## config.mk

```make
export PLATFORM = ihp-sg13g2
export DESIGN_NAME = hazard_stall_ctrl_flat
export DESIGN_NICKNAME = d
export VERILOG_FILES = /design/src/rtl/hazard_stall_ctrl_if.sv /design/src/rtl/hazard_stall_ctrl.sv /design/src/flat_wrapper.sv
export SDC_FILE = /design/constraint.sdc
export NUM_CORES = 1
export LEC_CHECK = 0
export ABC_AREA = 1
export BUFFER_PORTS_ARGS = -buffer_cell sg13g2_buf_2
export CORE_AREA = 30 30 93 96
export CTS_CLUSTER_DIAMETER = 30
export DETAILED_ROUTE_END_ITERATION = 7
export DIE_AREA = 0 0 123 126
export GPL_TIMING_DRIVEN = 0
export HOLD_SLACK_MARGIN = 0.1
export PLACE_DENSITY = 0.68
export SYNTH_ARGS = -nofsm -noshare
export SYNTH_HDL_FRONTEND = slang
export SYNTH_SLANG_ARGS = --single-unit
```

## constraint.sdc

```tcl
create_clock -name clk -period 1.3 [get_ports clk]
set_input_delay 0.13 -clock clk [delete_from_list [all_inputs] [get_ports clk]]
set_output_delay 0.13 -clock clk [all_outputs]
set_load 0.02 [all_outputs]
```

## src/rtl/hazard_stall_ctrl_if.sv

```systemverilog
// Hazard controller bus: ID/EX hazard sources in, pipeline register controls and perf counters out.
interface hazard_stall_ctrl_if #(
  parameter int CNT_W = 16
);
  logic [4:0]       IfId_rs;
  logic [4:0]       IfId_rt;
  logic             IfId_uses_rt;
  logic             IfId_hilo;
  logic             IfId_muldiv;
  logic [4:0]       IdEx_rt;
  logic             IdEx_MemRead;
  logic             IdEx_muldiv;
  logic             Ex_branch_taken;
  logic             PCWrite;
  logic             IfIdWrite;
  logic             IdEx_bubble;
  logic             IfId_flush;
  logic             muldiv_busy;
  logic [CNT_W-1:0] stall_cycles;
  logic [CNT_W-1:0] flush_count;

  modport master (
    output IfId_rs, IfId_rt, IfId_uses_rt, IfId_hilo, IfId_muldiv,
           IdEx_rt, IdEx_MemRead, IdEx_muldiv, Ex_branch_taken,
    input  PCWrite, IfIdWrite, IdEx_bubble, IfId_flush, muldiv_busy,
           stall_cycles, flush_count
  );

  modport slave (
    input  IfId_rs, IfId_rt, IfId_uses_rt, IfId_hilo, IfId_muldiv,
           IdEx_rt, IdEx_MemRead, IdEx_muldiv, Ex_branch_taken,
    output PCWrite, IfIdWrite, IdEx_bubble, IfId_flush, muldiv_busy,
           stall_cycles, flush_count
  );
endinterface

```

## src/rtl/hazard_stall_ctrl.sv

```systemverilog
// Pipeline hazard stall/flush controller with mul/div busy tracking.
// Define HAZARD_PERF_EN to build the saturating stall/flush performance counters.
module hazard_stall_ctrl #(
  parameter int MULDIV_LAT = 32,
  parameter int CNT_W      = 16
) (
  input  logic              clk,
  input  logic              reset,
  hazard_stall_ctrl_if.slave bus
);

  localparam logic [0:0] IDLE = 1'b0;
  localparam logic [0:0] BUSY = 1'b1;
  localparam logic [7:0] LAT  = 8'(MULDIV_LAT);

  logic [0:0] state_q, state_d;
  logic [7:0] cnt_q, cnt_d;
  logic       load_use;
  logic       md_hz;
  logic       hazard;
  logic       branch;

  assign load_use = bus.IdEx_MemRead && (bus.IdEx_rt != 5'd0) &&
                    ((bus.IdEx_rt == bus.IfId_rs) ||
                     (bus.IfId_uses_rt && (bus.IdEx_rt == bus.IfId_rt)));
  assign md_hz    = (bus.IfId_hilo || bus.IfId_muldiv) &&
                    ((state_q == BUSY) || bus.IdEx_muldiv);
  assign hazard   = load_use || md_hz;
  assign branch   = bus.Ex_branch_taken;

  // A taken branch squashes the ID instruction, so its stall request is dropped.
  assign bus.PCWrite     = branch || !hazard;
  assign bus.IfIdWrite   = branch || !hazard;
  assign bus.IdEx_bubble = branch || hazard;
  assign bus.IfId_flush  = branch;
  assign bus.muldiv_busy = (state_q == BUSY);

  always_comb begin
    state_d = state_q;
    cnt_d   = cnt_q;
    case (state_q)
      IDLE: begin
        if (bus.IdEx_muldiv) begin
          state_d = BUSY;
          cnt_d   = LAT;
        end
      end
      default: begin
        // A new mul/div is only legal on the final busy cycle; earlier starts are ignored.
        if (cnt_q == 8'd1) begin
          if (bus.IdEx_muldiv) begin
            cnt_d = LAT;
          end else begin
            state_d = IDLE;
            cnt_d   = 8'd0;
          end
        end else begin
          cnt_d = cnt_q - 8'd1;
        end
      end
    endcase
  end

  always_ff @(posedge clk) begin
    if (reset) begin
      state_q <= IDLE;
      cnt_q   <= 8'd0;
    end else begin
      state_q <= state_d;
      cnt_q   <= cnt_d;
    end
  end

`ifdef HAZARD_PERF_EN
  logic [CNT_W-1:0] stall_q, stall_d;
  logic [CNT_W-1:0] flush_q, flush_d;

  function automatic logic [CNT_W-1:0] sat_inc(input logic [CNT_W-1:0] v);
    return (v == {CNT_W{1'b1}}) ? v : v + 1'b1;
  endfunction

  assign stall_d = bus.PCWrite    ? stall_q : sat_inc(stall_q);
  assign flush_d = bus.IfId_flush ? sat_inc(flush_q) : flush_q;

  always_ff @(posedge clk) begin
    if (reset) begin
      stall_q <= '0;
      flush_q <= '0;
    end else begin
      stall_q <= stall_d;
      flush_q <= flush_d;
    end
  end

  assign bus.stall_cycles = stall_q;
  assign bus.flush_count  = flush_q;
`else
  assign bus.stall_cycles = '0;
  assign bus.flush_count  = '0;
`endif

endmodule

```

## src/flat_wrapper.sv

```systemverilog
// flat-port wrapper written by rule: the top's interface ports become plain ports
module hazard_stall_ctrl_flat 
#(
  parameter int MULDIV_LAT = 32,
  parameter int CNT_W      = 16
)
  (clk, reset, bus_IfId_rs, bus_IfId_rt, bus_IfId_uses_rt, bus_IfId_hilo, bus_IfId_muldiv, bus_IdEx_rt, bus_IdEx_MemRead, bus_IdEx_muldiv, bus_Ex_branch_taken, bus_PCWrite, bus_IfIdWrite, bus_IdEx_bubble, bus_IfId_flush, bus_muldiv_busy, bus_stall_cycles, bus_flush_count);
  hazard_stall_ctrl_if #(.CNT_W(CNT_W)) bus_i ();
  input  logic clk;
  input  logic reset;
  input wire logic [$bits(bus_i.IfId_rs)-1:0] bus_IfId_rs;
  input wire logic [$bits(bus_i.IfId_rt)-1:0] bus_IfId_rt;
  input wire logic [$bits(bus_i.IfId_uses_rt)-1:0] bus_IfId_uses_rt;
  input wire logic [$bits(bus_i.IfId_hilo)-1:0] bus_IfId_hilo;
  input wire logic [$bits(bus_i.IfId_muldiv)-1:0] bus_IfId_muldiv;
  input wire logic [$bits(bus_i.IdEx_rt)-1:0] bus_IdEx_rt;
  input wire logic [$bits(bus_i.IdEx_MemRead)-1:0] bus_IdEx_MemRead;
  input wire logic [$bits(bus_i.IdEx_muldiv)-1:0] bus_IdEx_muldiv;
  input wire logic [$bits(bus_i.Ex_branch_taken)-1:0] bus_Ex_branch_taken;
  output wire logic [$bits(bus_i.PCWrite)-1:0] bus_PCWrite;
  output wire logic [$bits(bus_i.IfIdWrite)-1:0] bus_IfIdWrite;
  output wire logic [$bits(bus_i.IdEx_bubble)-1:0] bus_IdEx_bubble;
  output wire logic [$bits(bus_i.IfId_flush)-1:0] bus_IfId_flush;
  output wire logic [$bits(bus_i.muldiv_busy)-1:0] bus_muldiv_busy;
  output wire logic [$bits(bus_i.stall_cycles)-1:0] bus_stall_cycles;
  output wire logic [$bits(bus_i.flush_count)-1:0] bus_flush_count;
  assign bus_i.IfId_rs = bus_IfId_rs;
  assign bus_i.IfId_rt = bus_IfId_rt;
  assign bus_i.IfId_uses_rt = bus_IfId_uses_rt;
  assign bus_i.IfId_hilo = bus_IfId_hilo;
  assign bus_i.IfId_muldiv = bus_IfId_muldiv;
  assign bus_i.IdEx_rt = bus_IdEx_rt;
  assign bus_i.IdEx_MemRead = bus_IdEx_MemRead;
  assign bus_i.IdEx_muldiv = bus_IdEx_muldiv;
  assign bus_i.Ex_branch_taken = bus_Ex_branch_taken;
  assign bus_PCWrite = bus_i.PCWrite;
  assign bus_IfIdWrite = bus_i.IfIdWrite;
  assign bus_IdEx_bubble = bus_i.IdEx_bubble;
  assign bus_IfId_flush = bus_i.IfId_flush;
  assign bus_muldiv_busy = bus_i.muldiv_busy;
  assign bus_stall_cycles = bus_i.stall_cycles;
  assign bus_flush_count = bus_i.flush_count;
  hazard_stall_ctrl #(.MULDIV_LAT(MULDIV_LAT), .CNT_W(CNT_W)) u_core (.clk(clk), .reset(reset), .bus(bus_i));
endmodule
```

## ihp-sg13g2_excerpts/config.mk

```make
# Excerpt of ihp-sg13g2/config.mk
# The design's config.mk overrides what is set with ?=.
export DONT_USE_CELLS += \
sg13g2_lgcp_1 \
sg13g2_sighold \
sg13g2_slgcp_1 \
sg13g2_dfrbp_2
export MIN_ROUTING_LAYER    ?= Metal2
export MAX_ROUTING_LAYER    ?= Metal5
```

## ihp-sg13g2_excerpts/tech.lef

```lef
# Excerpt of ihp-sg13g2/lef/sg13g2_tech.lef
LAYER Metal1
  TYPE ROUTING ;
  DIRECTION HORIZONTAL ;
  PITCH 0.42 ;
  WIDTH 0.16 ;
END Metal1
LAYER Metal2
  TYPE ROUTING ;
  DIRECTION VERTICAL ;
  PITCH 0.48 ;
  WIDTH 0.20 ;
END Metal2
LAYER Metal3
  TYPE ROUTING ;
  DIRECTION HORIZONTAL ;
  PITCH 0.42 ;
  WIDTH 0.20 ;
END Metal3
LAYER Metal4
  TYPE ROUTING ;
  DIRECTION VERTICAL ;
  PITCH 0.48 ;
  WIDTH 0.20 ;
END Metal4
LAYER Metal5
  TYPE ROUTING ;
  DIRECTION HORIZONTAL ;
  PITCH 0.42 ;
  WIDTH 0.20 ;
END Metal5
# Excerpt of ihp-sg13g2/lef/sg13g2_stdcell.lef
SITE CoreSite
  CLASS CORE ;
  SIZE 0.48 BY 3.78 ;
END CoreSite
```

## ihp-sg13g2_excerpts/setRC.tcl

```tcl
# Excerpt of ihp-sg13g2/setRC.tcl
# kohm/um and pF/um, for estimates until the routed wires are extracted.
set_layer_rc -layer Metal2 -resistance 2.53519E-03 -capacitance 1.69121E-04
set_layer_rc -layer Metal3 -resistance 1.54329E-03 -capacitance 1.82832E-04
set_layer_rc -layer Metal4 -resistance 6.31424E-04 -capacitance 1.66454E-04
set_layer_rc -layer Metal5 -resistance 6.84051E-04 -capacitance 8.57431E-05
set_wire_rc -signal -resistance 2.07259E-03 -capacitance 1.73072E-04
set_wire_rc -clock -resistance 2.48603E-03 -capacitance 1.44812E-04
```

## ihp-sg13g2_excerpts/cells.lib

```liberty
/* An excerpt, not the whole library; the values are those that the flow read. It holds, for a
   selection of cell families, the type with the most total area after synthesis (run 1). Some cells
   of the worst setup path after synthesis (run 1) are included. Some of that path's arcs have their
   delay table, in full. The other tables are samples, cut to their first index points. Everything
   else is left out. */
/* ihp-sg13g2/lib/sg13g2_stdcell_typ_1p20V_25C.lib */
library (sg13g2_stdcell_typ_1p20V_25C) {
  delay_model : table_lookup;
  capacitive_load_unit (1,pf);
  leakage_power_unit : "1pW";
  time_unit : "1ns";
  voltage_unit : "1V";
  input_threshold_pct_fall : 50;
  input_threshold_pct_rise : 50;
  nom_temperature : 25;
  nom_voltage : 1.2;
  output_threshold_pct_fall : 50;
  output_threshold_pct_rise : 50;
  slew_lower_threshold_pct_fall : 20;
  slew_lower_threshold_pct_rise : 20;
  slew_upper_threshold_pct_fall : 80;
  slew_upper_threshold_pct_rise : 80;
  operating_conditions (sg13g2_stdcell_typ_1p20V_25C) {
    process : 1;
    temperature : 25;
    voltage : 1.2;
  }
  lu_table_template (TIMING_DELAY_7x7ds1) {
    variable_1 : input_net_transition;
    variable_2 : total_output_net_capacitance;
  }
  power_lut_template (passive_POWER_7x1ds1) {
    variable_1 : input_transition_time;
  }
  cell (sg13g2_a21oi_1) {
    area : 9.072;
    cell_leakage_power : 114.477;
    pin (Y) {
      direction : "output";
      function : "!((A1*A2)+B1)";
    }
    pin (A1) {
      direction : "input";
      capacitance : 0.00301392;
      rise_capacitance : 0.00298592;
      fall_capacitance : 0.00304192;
    }
    pin (A2) {
      direction : "input";
      capacitance : 0.00304949;
      rise_capacitance : 0.00309582;
      fall_capacitance : 0.00300316;
    }
    pin (B1) {
      direction : "input";
      capacitance : 0.00287829;
      rise_capacitance : 0.0029488;
      fall_capacitance : 0.00280779;
    }
  }
  cell (sg13g2_buf_1) {
    area : 7.2576;
    cell_leakage_power : 110.317;
    pin (X) {
      direction : "output";
      function : "A";
    }
    pin (A) {
      direction : "input";
      capacitance : 0.00226339;
      rise_capacitance : 0.00229273;
      fall_capacitance : 0.00223405;
    }
  }
  cell (sg13g2_dfrbpq_1) {
    area : 48.9888;
    cell_leakage_power : 510.516;
    pin (Q) {
      direction : "output";
      function : "IQ";
    }
    pin (CLK) {
      direction : "input";
      capacitance : 0.00276968;
      rise_capacitance : 0.00296935;
      fall_capacitance : 0.00253673;
      internal_power () {
        rise_power (passive_POWER_7x1ds1) {
          index_1 ("0.0186, 0.0966");
          values ( \
            "0.0110468, 0.0106605" \
          );
        }
      }
    }
    pin (D) {
      direction : "input";
      capacitance : 0.00141962;
      rise_capacitance : 0.00140953;
      fall_capacitance : 0.00142972;
    }
    pin (RESET_B) {
      direction : "input";
      capacitance : 0.00508666;
      rise_capacitance : 0.00509659;
      fall_capacitance : 0.00507838;
    }
    ff (IQ,IQN) {
      clear : "RESET_B'";
      clocked_on : "CLK";
      next_state : "D";
    }
  }
  cell (sg13g2_nand2_1) {
    area : 7.2576;
    cell_leakage_power : 81.2456;
    pin (Y) {
      direction : "output";
      function : "!(A*B)";
      timing () {
        related_pin : "A";
        timing_sense : negative_unate;
        timing_type : combinational;
        cell_fall (TIMING_DELAY_7x7ds1) {
          index_1 ("0.0186, 0.0966, 0.174, 0.3294, 0.6408, 1.263, 2.5074");
          index_2 ("0.001, 0.0234, 0.039, 0.0648, 0.108, 0.18, 0.3");
          values ( \
            "0.0301493, 0.124142, 0.187883, 0.29313, 0.469409, 0.762919, 1.25192", \
            "0.0529312, 0.165599, 0.230177, 0.335584, 0.511926, 0.805905, 1.2946", \
            "0.0657727, 0.201198, 0.27019, 0.377409, 0.55381, 0.84744, 1.33675", \
            "0.083334, 0.257155, 0.338092, 0.455491, 0.636576, 0.930417, 1.41947", \
            "0.108238, 0.339725, 0.442995, 0.58445, 0.789091, 1.09727, 1.58804", \
            "0.142924, 0.458353, 0.594399, 0.778627, 1.03151, 1.38982, 1.91688", \
            "0.191579, 0.617376, 0.80621, 1.05328, 1.38733, 1.84044, 2.47157" \
          );
        }
      }
    }
    pin (A) {
      direction : "input";
      capacitance : 0.00288593;
      rise_capacitance : 0.00292764;
      fall_capacitance : 0.00284422;
    }
    pin (B) {
      direction : "input";
      capacitance : 0.00297812;
      rise_capacitance : 0.00309603;
      fall_capacitance : 0.0028602;
    }
  }
  cell (sg13g2_nor2_1) {
    area : 7.2576;
    cell_leakage_power : 82.9235;
    pin (Y) {
      direction : "output";
      function : "!(A+B)";
      timing () {
        related_pin : "A";
        timing_sense : negative_unate;
        timing_type : combinational;
        cell_rise (TIMING_DELAY_7x7ds1) {
          index_1 ("0.0186, 0.0966, 0.174, 0.3294, 0.6408, 1.263, 2.5074");
          index_2 ("0.001, 0.0234, 0.039, 0.0648, 0.108, 0.18, 0.3");
          values ( \
            "0.0419479, 0.172917, 0.262696, 0.410879, 0.65908, 1.07259, 1.76256", \
            "0.0656106, 0.20404, 0.294121, 0.442904, 0.691418, 1.10509, 1.79543", \
            "0.078468, 0.231196, 0.322426, 0.471306, 0.720053, 1.13415, 1.82326", \
            "0.0942048, 0.278964, 0.376611, 0.528871, 0.778382, 1.19248, 1.88214", \
            "0.113173, 0.354733, 0.468592, 0.635964, 0.89528, 1.31255, 2.0027", \
            "0.138483, 0.462657, 0.607311, 0.806095, 1.09842, 1.54006, 2.23976", \
            "0.171975, 0.607649, 0.801928, 1.06065, 1.41535, 1.92632, 2.68189" \
          );
        }
      }
    }
    pin (A) {
      direction : "input";
      capacitance : 0.00304068;
      rise_capacitance : 0.00301218;
      fall_capacitance : 0.00306918;
    }
    pin (B) {
      direction : "input";
      capacitance : 0.00291906;
      rise_capacitance : 0.00299277;
      fall_capacitance : 0.00284534;
    }
  }
}
```

## Yosys cells after proc, flatten, opt, wreduce, memory -nomap -nowiden

Cells that the tools add are included.

- Bits in registers: 9
- Output and inout port bits: 37
- Logic and storage cells: 26

- Add/subtract/negate cells: 1
- Equality and inequality tests: 3
- Muxes and demuxes: 7
- Reduce and logical (&&, ||, !) cells: 13

Operators with widths:

| operator | count |
|---|---|
| 2-to-1 mux 8 bit | 3 |
| equality test 5 bit | 2 |
| equality test 8 x 1 -> 1 bit (second input constant) | 1 |
| subtractor 8 x 1 -> 8 bit (second input constant) | 1 |
| logical OR 1 bit | 6 |
| 2-to-1 mux 6 bit | 1 |
| nonzero test 5 bit | 1 |
| logical AND 1 bit | 4 |
| 2-to-1 mux 1 bit | 3 |
| nonzero test 2 bit | 1 |
| logical NOT 1 bit | 1 |

## Longest topological paths before layout

Gate-level depths: netlist (run 1).

- Depth in word-level cells: 7
- Gate-level depth with buffers: 10
- Gate-level depth less buffers: 9

## Worst setup path before layout (run 1)

Ideal clock, no wire load.

- Path type: input -> output
- Start point: input port bus_IdEx_rt[4]
- End point: output port bus_PCWrite
- Arrival: 0.755 ns
- Setup slack: 0.415 ns
- Cell stages on the path: 10
- Path buffers: 1
- Cells stage by stage: inv_1 > nand2_1 > nand2_1 > nor2_1 > nand3_1 > nand2_1 > nand2_1 > nand2_1 > nand2_1 > buf_1

- Cells in the longest elaborated chain, start to end: 7

RTL lines:

| element | line | RTL |
|---|---|---|
| from (decl) | flat_wrapper.sv:16 | `input wire logic [$bits(bus_i.IdEx_rt)-1:0] bus_IdEx_rt;` |
| equality test 5 bit | hazard_stall_ctrl.sv:25 | `(bus.IfId_uses_rt && (bus.IdEx_rt == bus.IfId_rt)));` |
| logical AND 1 bit | hazard_stall_ctrl.sv:25 |  |
| logical OR 1 bit | hazard_stall_ctrl.sv:24 | `((bus.IdEx_rt == bus.IfId_rs) \|\|` |
| logical AND 1 bit * | hazard_stall_ctrl.sv:23 | `assign load_use = bus.IdEx_MemRead && (bus.IdEx_rt != 5'd0) &&` |
| logical OR 1 bit * | hazard_stall_ctrl.sv:28 | `assign hazard = load_use \|\| md_hz;` |
| logical NOT 1 bit * | - |  |
| logical OR 1 bit * | - |  |
| to (decl) | flat_wrapper.sv:20 | `output wire logic [$bits(bus_i.PCWrite)-1:0] bus_PCWrite;` |

Mark *: on every way between the ends. The rest lies on a longest branch, timed or not.

## Final worst setup path (run 1)

- Start point: register u_core.state_q, in the netlist u_core.bus.muldiv_busy
- End point: output port bus_PCWrite

- Cells in the longest elaborated chain, start to end: 5

RTL lines:

| element | line | RTL |
|---|---|---|
| from (decl) | hazard_stall_ctrl.sv:16 | `logic [0:0] state_q, state_d;` |
| from (signal assigned) | hazard_stall_ctrl.sv:69 | `state_q <= state_d;` |
| logical OR 1 bit | hazard_stall_ctrl.sv:27 | `((state_q == BUSY) \|\| bus.IdEx_muldiv);` |
| logical AND 1 bit | hazard_stall_ctrl.sv:26 | `assign md_hz = (bus.IfId_hilo \|\| bus.IfId_muldiv) &&` |
| logical OR 1 bit | hazard_stall_ctrl.sv:28 |  |
| logical NOT 1 bit | hazard_stall_ctrl.sv:32 | `assign bus.PCWrite = branch \|\| !hazard;` |
| logical OR 1 bit | hazard_stall_ctrl.sv:32 |  |

Every way passes these cells.

## The excerpt's cells in the synthesized netlist (run 1)

Cells by type:

| cell type | count | area (sq um) |
|---|---|---|
| dfrbpq_1 | 9 | 440.9 |
| buf_1 | 35 | 254.0 |
| nand2_1 | 18 | 130.6 |
| nor2_1 | 15 | 108.9 |
| a21oi_1 | 8 | 72.6 |
| types not in the excerpt (18) | 47 | 442.7 |
| total | 132 | 1449.7 |

## Slew, load and delay along the worst setup path after synthesis (run 1)

Ideal clock, no wire load.

- Path type: input -> output
- Arrival at the input port: 0.1300 ns

Arcs:

| cell type | pins | transitions | input transition (ns) | fanout | load capacitance (pF) | cell delay (ns) | output arrival (ns) |
|---|---|---|---|---|---|---|---|
| inv_1 | A to Y | rise to fall | 0.0000 | 2 | 0.0057 | 0.0248 | 0.1548 |
| nand2_1 | A to Y | fall to rise | 0.0205 | 1 | 0.0029 | 0.0288 | 0.1836 |
| nand2_1 | A to Y | rise to fall | 0.0224 | 1 | 0.0031 | 0.0400 | 0.2236 |
| nor2_1 | A to Y | fall to rise | 0.0309 | 1 | 0.0031 | 0.0582 | 0.2818 |
| nand3_1 | B to Y | rise to fall | 0.0478 | 1 | 0.0028 | 0.0744 | 0.3562 |
| nand2_1 | A to Y | fall to rise | 0.0531 | 1 | 0.0029 | 0.0383 | 0.3946 |
| nand2_1 | A to Y | rise to fall | 0.0293 | 2 | 0.0057 | 0.0535 | 0.4481 |
| nand2_1 | A to Y | fall to rise | 0.0467 | 1 | 0.0029 | 0.0365 | 0.4845 |
| nand2_1 | A to Y | rise to fall | 0.0320 | 2 | 0.0222 | 0.1262 | 0.6107 |
| buf_1 | A to X | fall to fall | 0.1348 | 1 | 0.0200 | 0.1440 | 0.7547 |

- Arrival: 0.7547 ns
- Data required time: 1.1700 ns
- Setup slack: 0.4153 ns

==> results.tsv, run 1 <==
stage	metric	value	unit
outcome	outcome	complete, no violations	
clock_tree	clock_sinks	9	
placed_design	place_congestion	0.5562	
timing	worst_slew_pin_slew	182.5	ps
critical_path	cp.depth	7	
critical_path	critPathCaptureType	output pin	
layout	final_util	0.5050	
critical_path	critPathArrivalTime	890	ps
floorplanning	start_util	0.3615	
clock_tree	cts_max_level	1	
timing	skew	9.062	ps
critical_path	crit_chain	nor2_1 > inv_1 > o21ai_1 > nand2_1 > nand2_1 > buf_1 > buf_2	
global_routing	grt_pass1_vias	770	
drt	vias_per_cell	3.941	
global_routing	antenna_found_initial	0	
clock_tree	cts_buffer_depth	2	
floorplanning	dieHeight	126	um
layout	multi_input_area	662.3	um2
yosys	synth_commonest_cells	buf_1, nand2_1, nor2_1, inv_1, dfrbpq_1	
floorplanning	core_area	4010	um2
critical_path	worst_path_most_repeated_cell	nand2_1	
clock_tree	postCtsSetupRepairBufs	0	
critical_path	crit_path_start	u_core.bus.muldiv_busy$_SDFF_PP0_	
critical_path	crit_path_end	bus_PCWrite	
global_routing	grt_use_total	0.03421	
clock_tree	cts-root-buf	buf_2	
layout	layout-drive-gt1-share	0.1773	
yosys	synth_warnings	1	
clock_tree	cts_tree	built	
yosys	avgSynthCellArea	10.98	um2
drt	drcViolationCount	0	
global_routing	grt_pass1_wl	5630	um
global_routing	overflow	0	
timing	drv_fanout	0	
critical_path	critPathTopFamily	flip-flops	
critical_path	start_kind	flop	
yosys	ys_top_cells_by_area	dfrbpq_1, buf_1, nand2_1	
yosys	netlist_area	1450	um2
critical_path	crit_type	reg2out	
hold_path	min_path_type	in2reg	
critical_path	cpPeakStageDelay	250	ps
layout	nFillCells	267	
layout	finalNetCount	227	
hold_path	hold_start	bus_IdEx_muldiv	
layout	syn_to_final_growth	39.67	%
pwr	peakVddDrop	4.540	mV
critical_path	rr_worst_depth	7	
critical_path	r2r-end	u_core.cnt_q[7]$_SDFFE_PP0P_	
placed_design	dp_hpwl	3687	um
yosys	ys_seq_area_frac	0.3041	
clock_tree	insertion_delay	160	ps
timing	finalMaxSlewViolations	0	
drt	ant_nets	0	
clock_tree	cts-buffers-inserted	3	
timing	slew_headroom	0.9272	
timing	tns	0	ps
timing	hold_viol_final	0	
placed_design	io_buffers	26	
pwr	p_leak	127.7	nW
yosys	synth_area_leader_cell	dfrbpq_1	
clock_tree	cts.clk_slew.worst_paths	60	ps
drt	wirelength	3940	um
drt	dr.pass1.iters	4	
drt	route.vias.total	800	
critical_path	required	1170	ps
critical_path	reg2reg_slack	400	ps
job	cap_violations	0	
yosys	synth_most_common_cell	buf_1	
critical_path	path_max_fanout	7	
floorplanning	num_rows	17	
floorplanning	dieArea	15500	um2
drt	drt-initial-drc-count	85	
layout	n_antenna_cell	0	
timing	clock.fmax	0.9815	GHz
timing	min_period	1019	ps
timing	grt_setup_unrepaired	false	
timing	min_period_over_period	0.7837	
drt	wl_per_cell	19.41	um
yosys	postSynthCellCount	132	
yosys	yosys_most_used_dff	dfrbpq_1	
yosys	synth_top_area_share	0.3041	
timing	setup_viol_count_final	0	
floorplanning	io_pins	60	
yosys	ys_ff_latch	9	
floorplanning	taps	0	
pwr	powerDensity	360.7	nW/um2
critical_path	cp_num_buf_inv	3	
yosys	yosysUniqueCellTypes	23	
floorplanning	die_w	123	um
critical_path	crit_slowest_cell	dfrbpq_1	
critical_path	rr_startpoint	u_core.cnt_q[0]$_SDFFE_PP0P_	
layout	regArea	440.9	um2
global_routing	grt_max_degree	9	
timing repair:
action                                 CTS  global route
endpoints found under the hold margin    1             0
resized for setup                        0             0
hold buffers                             1             0
how the worst min path moves through the flow:
stage / to / slack, ps / depth (start not counted)
3_3_place_gp: u_core.cnt_q[2]$_SDFFE_PP0P_ / 320 / 2
2_1_floorplan: u_core.bus.muldiv_busy$_SDFF_PP0_ / 240 / 2
5_1_grt: u_core.bus.muldiv_busy$_SDFF_PP0_ / 150 / 3
3_5_place_dp: u_core.cnt_q[6]$_SDFFE_PP0P_ / 270 / 2
4_1_cts: u_core.bus.muldiv_busy$_SDFF_PP0_ / 150 / 3
6_report: u_core.bus.muldiv_busy$_SDFF_PP0_ / 150 / 3
routing by layer:
metal | vias to the layer above | global-route usage | routed length [um]
Metal1 | 484 | - | -
Metal2 | 303 | 0.08874 | 2140
Metal3 | 13 | 0.05268 | 1725
Metal4 | 0 | 0 | 73
Metal5 | - | 0 | 0
cell type report:
cell class / count / area share
Clock buffer: 3 / 0.01344
Tie cell: 41 / 0.1470
Inverter: 14 / 0.03853
Buffer: 35 / 0.1254
Clock inverter: 1 / 0.002688
Timing Repair Buffer: 28 / 0.1281
Multi-Input combinational cell: 72 / 0.3271
Sequential cell: 9 / 0.2177
placed cells by master, fill, tap and decap left out, drive strengths merged:
cell type | netlist | final
buf | 35 | 65
tielo | 1 | 32
nand2 | 18 | 18
nor2 | 18 | 18
inv | 14 | 15
dfrbpq | 9 | 9
tiehi | 1 | 9
a21oi | 8 | 8
nand3 | 6 | 6
xor2 | 4 | 4
xnor2 | 3 | 3
nor4 | 3 | 3
o21ai | 3 | 3
nor2b | 3 | 3
nor3 | 2 | 2
nand2b | 1 | 1
and2 | 1 | 1
nand3b | 1 | 1
a21o | 1 | 1
dlygate4sd3 | 0 | 1
cells by family after synthesis:
group,count (synthesis),share of synthesized area
buffers and inverters,49,0.2290
other,2,0.01001
flip-flops,9,0.3041
AO/OA/AOI/OAI,12,0.07760
AND/OR/NAND/NOR,53,0.3091
XOR/XNOR,7,0.07009
through the flow:
stage | std cells | total power, mW | setup slack [ps] | hold WS [ps] | instance area (um2)
global placement | 197 | 0.6111 | 325.8 | 323.7 | 1969
finish | 203 | 0.7304 | 281.2 | 153.1 | 2025
CTS | 203 | 0.7273 | 266.3 | 151.8 | 2025
floorplan | 171 | 0.5634 | 415.3 | 244.6 | 1733
global route | 203 | 0.7677 | 195.9 | 154.8 | 2025
detailed placement | 198 | 0.6164 | 296.3 | 269.0 | 1976
flip-flops by register name, summed over array words and instances, names as in the netlist:
name and count:
u_core.bus.muldiv_busy 1, u_core.cnt_q 8
worst reg2reg max path, stage delays in order (launching register included):
cell and delay (ps):
dfrbpq_1 220, nor2_2 60, and2_2 110, nand3_1 150
nor2_2 100, inv_2 40, nor2b_2 50, nor3_2 40
where the power goes:
part | switching [mW] | internal (mW)
Combinational | 0.120 | 0.0828
Sequential | 0.0145 | 0.402
Clock | 0.0626 | 0.0482
Total | 0.197 | 0.533
(Power assumes the default switching activity.)
==> run 2: changes to the inputs <==
--- a/config.mk
+++ b/config.mk
@@ -5,7 +5,7 @@
 export SDC_FILE = /design/constraint.sdc
 export NUM_CORES = 1
 export LEC_CHECK = 0
-export ABC_AREA = 1
+export ABC_AREA = 0
 export BUFFER_PORTS_ARGS = -buffer_cell sg13g2_buf_2
 export CORE_AREA = 30 30 93 96
 export CTS_CLUSTER_DIAMETER = 30
@@ -13,7 +13,7 @@
 export DIE_AREA = 0 0 123 126
 export GPL_TIMING_DRIVEN = 0
 export HOLD_SLACK_MARGIN = 0.1
-export PLACE_DENSITY = 0.68
+export PLACE_DENSITY = 0.65
 export SYNTH_ARGS = -nofsm -noshare
 export SYNTH_HDL_FRONTEND = slang
 export SYNTH_SLANG_ARGS = --single-unit
==> constraint.sdc (replaced) <==
create_clock -name clk -period 1.05 [get_ports clk]
set_input_delay 0.105 -clock clk [delete_from_list [all_inputs] [get_ports clk]]
set_output_delay 0.105 -clock clk [all_outputs]
set_load 0.02 [all_outputs]
==> results.tsv, run 2 <==
stage	metric	value	unit	change
drt	dr.pass1.iters	4		unchanged
yosys	synth_warnings	1		unchanged
pwr	netSwitchingFraction	0.2593		was 0.2697
timing	drv_fanout	0		unchanged
yosys	yosys_most_used_dff	dfrbpq_1		unchanged
timing	setup_viol_count_final	0		unchanged
drt	drt-initial-drc-count	41		was 85
global_routing	overflow	0		unchanged
layout	syn_to_final_growth	53.45	%	was 39.67%
timing	clock.fmax	1.014	GHz	
critical_path	crit_type	in2out		was reg2out
pwr	p_sw	238.3	uW	was 197.0 uW
placed_design	placed_cells	175		was 198
timing	min_period_over_period	0.9388		
placed_design	place_congestion	0.5712		was 0.5562
pwr	p_total	919.0	uW	was 730.4 uW
layout	regArea	442.7	um2	was 440.9 um2
critical_path	rr_startpoint	u_core.cnt_q[0]$_SDFFE_PP0P_		unchanged
floorplanning	num_rows	17		unchanged
hold_path	min_to	u_core.bus.muldiv_busy$_SDFF_PP0_		unchanged
floorplanning	taps	0		unchanged
outcome	outcome	complete, no violations		unchanged
timing	min_period	985.7	ps	
hold_path	worstHoldPathCells	3		unchanged
clock_tree	cts_max_level	1		unchanged
layout	finalNetCount	208		was 227
timing	slew_headroom	0.9259		was 0.9272
pwr	p_comb_frac	0.289		was 0.277
yosys	yosysUniqueCellTypes	24		was 23
global_routing	grt_use_total	0.03402		was 0.03421
timing	skew	8.415	ps	was 9.062 ps
pwr	power_frac_seq	0.564		was 0.571
clock_tree	cts_tree	built		unchanged
global_routing	antenna_found_initial	0		unchanged
drt	wl_per_cell	22.08	um	was 19.41 um
pwr	peakVddDrop	3.333	mV	was 4.540 mV
global_routing	grt_max_degree	9		unchanged
floorplanning	dieArea	15500	um2	unchanged
yosys	postSynthCellCount	108		was 132
layout	n_antenna_cell	0		unchanged
critical_path	r2r-end	u_core.cnt_q[6]$_SDFFE_PP0P_		was u_core.cnt_q[7]$_SDFFE_PP0P_
drt	route.vias.total	721		was 800
critical_path	critPathCaptureType	output pin		unchanged
layout	top_register	u_core.cnt_q		unchanged
layout	stdcell_count	184		was 203
yosys	synth_commonest_cells	buf_1, xor2_1, dfrbpq_1, nor2_1, o21ai_1		was buf_1, nand2_1, nor2_1, inv_1, dfrbpq_1
yosys	synth_top_area_share	0.3288		was 0.3041
drt	wirelength	4062	um	was 3940 um
layout	multi_input_area	633.2	um2	was 662.3 um2
pwr	p_leak	130.4	nW	was 127.7 nW
pwr	powerDensity	446.6	nW/um2	was 360.7 nW/um2
yosys	synth_area_leader_cell	dfrbpq_1		unchanged
clock_tree	cts.clk_slew.worst_paths	60	ps	about the same
global_routing	grt_pass1_vias	746		was 770
clock_tree	cts_buffer_depth	2		unchanged
critical_path	start_kind	input pin		was flop
timing	hold_viol_final	0		unchanged
global_routing	grt_pass1_wl	5515	um	was 5630 um
floorplanning	io_pins	60		unchanged
floorplanning	dieHeight	126	um	unchanged
yosys	ys_top_cells_by_area	dfrbpq_1, buf_1, xor2_1		was dfrbpq_1, buf_1, nand2_1
drt	ant_nets	0		unchanged
floorplanning	die_w	123	um	unchanged
layout	layout_commonest_cell	buf_1		unchanged
placed_design	place_ws	-27.80	ps	was 296.3 ps
hold_path	hold_start	bus_IdEx_muldiv		unchanged
pwr	p_int	680.6	uW	was 533.3 uW
timing	finalMaxSlewViolations	0		unchanged
drt	drcViolationCount	0		unchanged
critical_path	path_max_fanout	3		was 7
yosys	netlist_area	1341	um2	was 1450 um2
critical_path	critPathArrivalTime	880	ps	was 890 ps
yosys	synth_most_common_cell	buf_1		unchanged
critical_path	required	940	ps	was 1170 ps
yosys	avgSynthCellArea	12.42	um2	was 10.98 um2
clock_tree	clock_sinks	9		unchanged
yosys	ys_seq_area_frac	0.3288		was 0.3041
drt	vias_per_cell	3.918		was 3.941
layout	layout-drive-gt1-share	0.2120		was 0.1773
clock_tree	ctsHoldBuffers	0		was 1
critical_path	reg2reg_slack	100	ps	was 400 ps
clock_tree	insertion_delay	160	ps	about the same
yosys	ys_ff_latch	9		unchanged
pwr	clkPwrFrac	0.147		was 0.152
clock_tree	cts-root-buf	buf_2		unchanged
layout	nFillCells	251		was 267
timing	worst_slack	64.26	ps	was 281.2 ps
hold_path	min_path_type	in2reg		unchanged
timing	grt_setup_unrepaired	true		was false
clock_tree	cts-buffers-inserted	3		unchanged
layout	largest_reg_flops	8		unchanged
placed_design	io_buffers	27		was 26
floorplanning	core_area	4010	um2	unchanged
critical_path	rr_worst_depth	6		was 7
timing	worst_slew_pin_slew	185.7	ps	was 182.5 ps
job	cap_violations	0		unchanged
placed_design	dp_hpwl	3611	um	was 3687 um
floorplanning	start_util	0.3344		was 0.3615
layout	most-common-layout-cells	buf_1, tielo, buf_2		unchanged
-- run 2: cell count changes after synthesis, moves of 4 or more --
| cell | before | now |
|---|---|---|
| nand2_1 | 18 | 5 |
| inv_1 | 13 | 5 |
| nand3_1 | 6 | 1 |
| nor2_1 | 15 | 8 |
| o21ai_1 | 3 | 7 |
| xor2_1 | 4 | 10 |
-- run 2: cells by family (layout without fill, tap and decap cells) --
logic type / count (synthesis) / after routing / synth area share
other: 2 / 41 / 0.01083
and+or+nand+nor: 29 / 29 / 0.1922
buffers and inverters: 39 / 76 / 0.2043
muxes: 2 / 2 / 0.02706
DFF: 9 / 9 / 0.3288
xor gates and xnor gates: 12 / 12 / 0.1299
AOI/OAI and AO/OA: 15 / 15 / 0.1069
-- run 2: routing by layer --
metal | vias up | routed length, um | track usage
Metal1 | 432 | - | -
Metal5 | - | 0 | 0
Metal2 | 280 | 2300 | 0.08276
Metal4 | 0 | 26 | 0
Metal3 | 9 | 1736 | 0.05651
-- run 2: worst max path at each step --
| stage | from | endpoint | slack [ps] | cells past startpoint |
|---|---|---|---|---|
| after CTS | bus_IdEx_rt[0] | bus_PCWrite | 10 | 8 |
| final | bus_IdEx_rt[3] | bus_IfIdWrite | 60 | 8 |
| after global routing | bus_IdEx_rt[3] | bus_IfIdWrite | -20 | 8 |
| after floorplan | bus_IdEx_rt[0] | bus_PCWrite | 110 | 6 |
| after global placement | bus_IdEx_rt[0] | bus_PCWrite | 10 | 8 |
| after detailed placement | bus_IdEx_rt[0] | bus_PCWrite | -30 | 8 |
-- run 2: layout make-up --
cell class              count  area share
plain buffers              34      0.1208
clock buffers               3     0.01323
clock inverters             1    0.002646
inverters                   5     0.01323
multi-input cells          58      0.3078
flip-flops and latches      9      0.2152
tie cells                  41      0.1446
repair buffers             33      0.1825
-- run 2: power groups by stage --
stage	Sequential, mW	Combinational (mW)	Clock (mW)
after floorplan	0.520	0.162	0
after global placement	0.522	0.220	0
after detailed placement	0.523	0.226	0
after CTS	0.516	0.229	0.140
after global routing	0.519	0.293	0.157
final	0.518	0.266	0.135
-- run 2: what timing repair did --
action                     in CTS  in global routing
setup endpoints to repair       3                  5
pin swaps                       0                  8
gates resized for setup         3                  7
setup buffers                   0                  5
-- run 2: worst max-delay path, cell delays in order --
cell      delay, ps
buf_16           60
xor2_1          100
nor4_2          160
a22oi_1          80
o21ai_1         120
nand2b_1         90
buf_1            80
buf_2           100
-- run 2: through the flow --
stage               utilization  TNS, ps  hold slack (ps)  cell area (um2)
finish                   0.5131        0            133.8             2058
global route             0.5131   -22.21            121.7             2058
CTS                      0.4801        0            130.3             1925
detailed placement       0.4679   -27.80            300.5             1876
global placement         0.4661        0            299.3             1869
floorplan                     -        0            157.7             1624
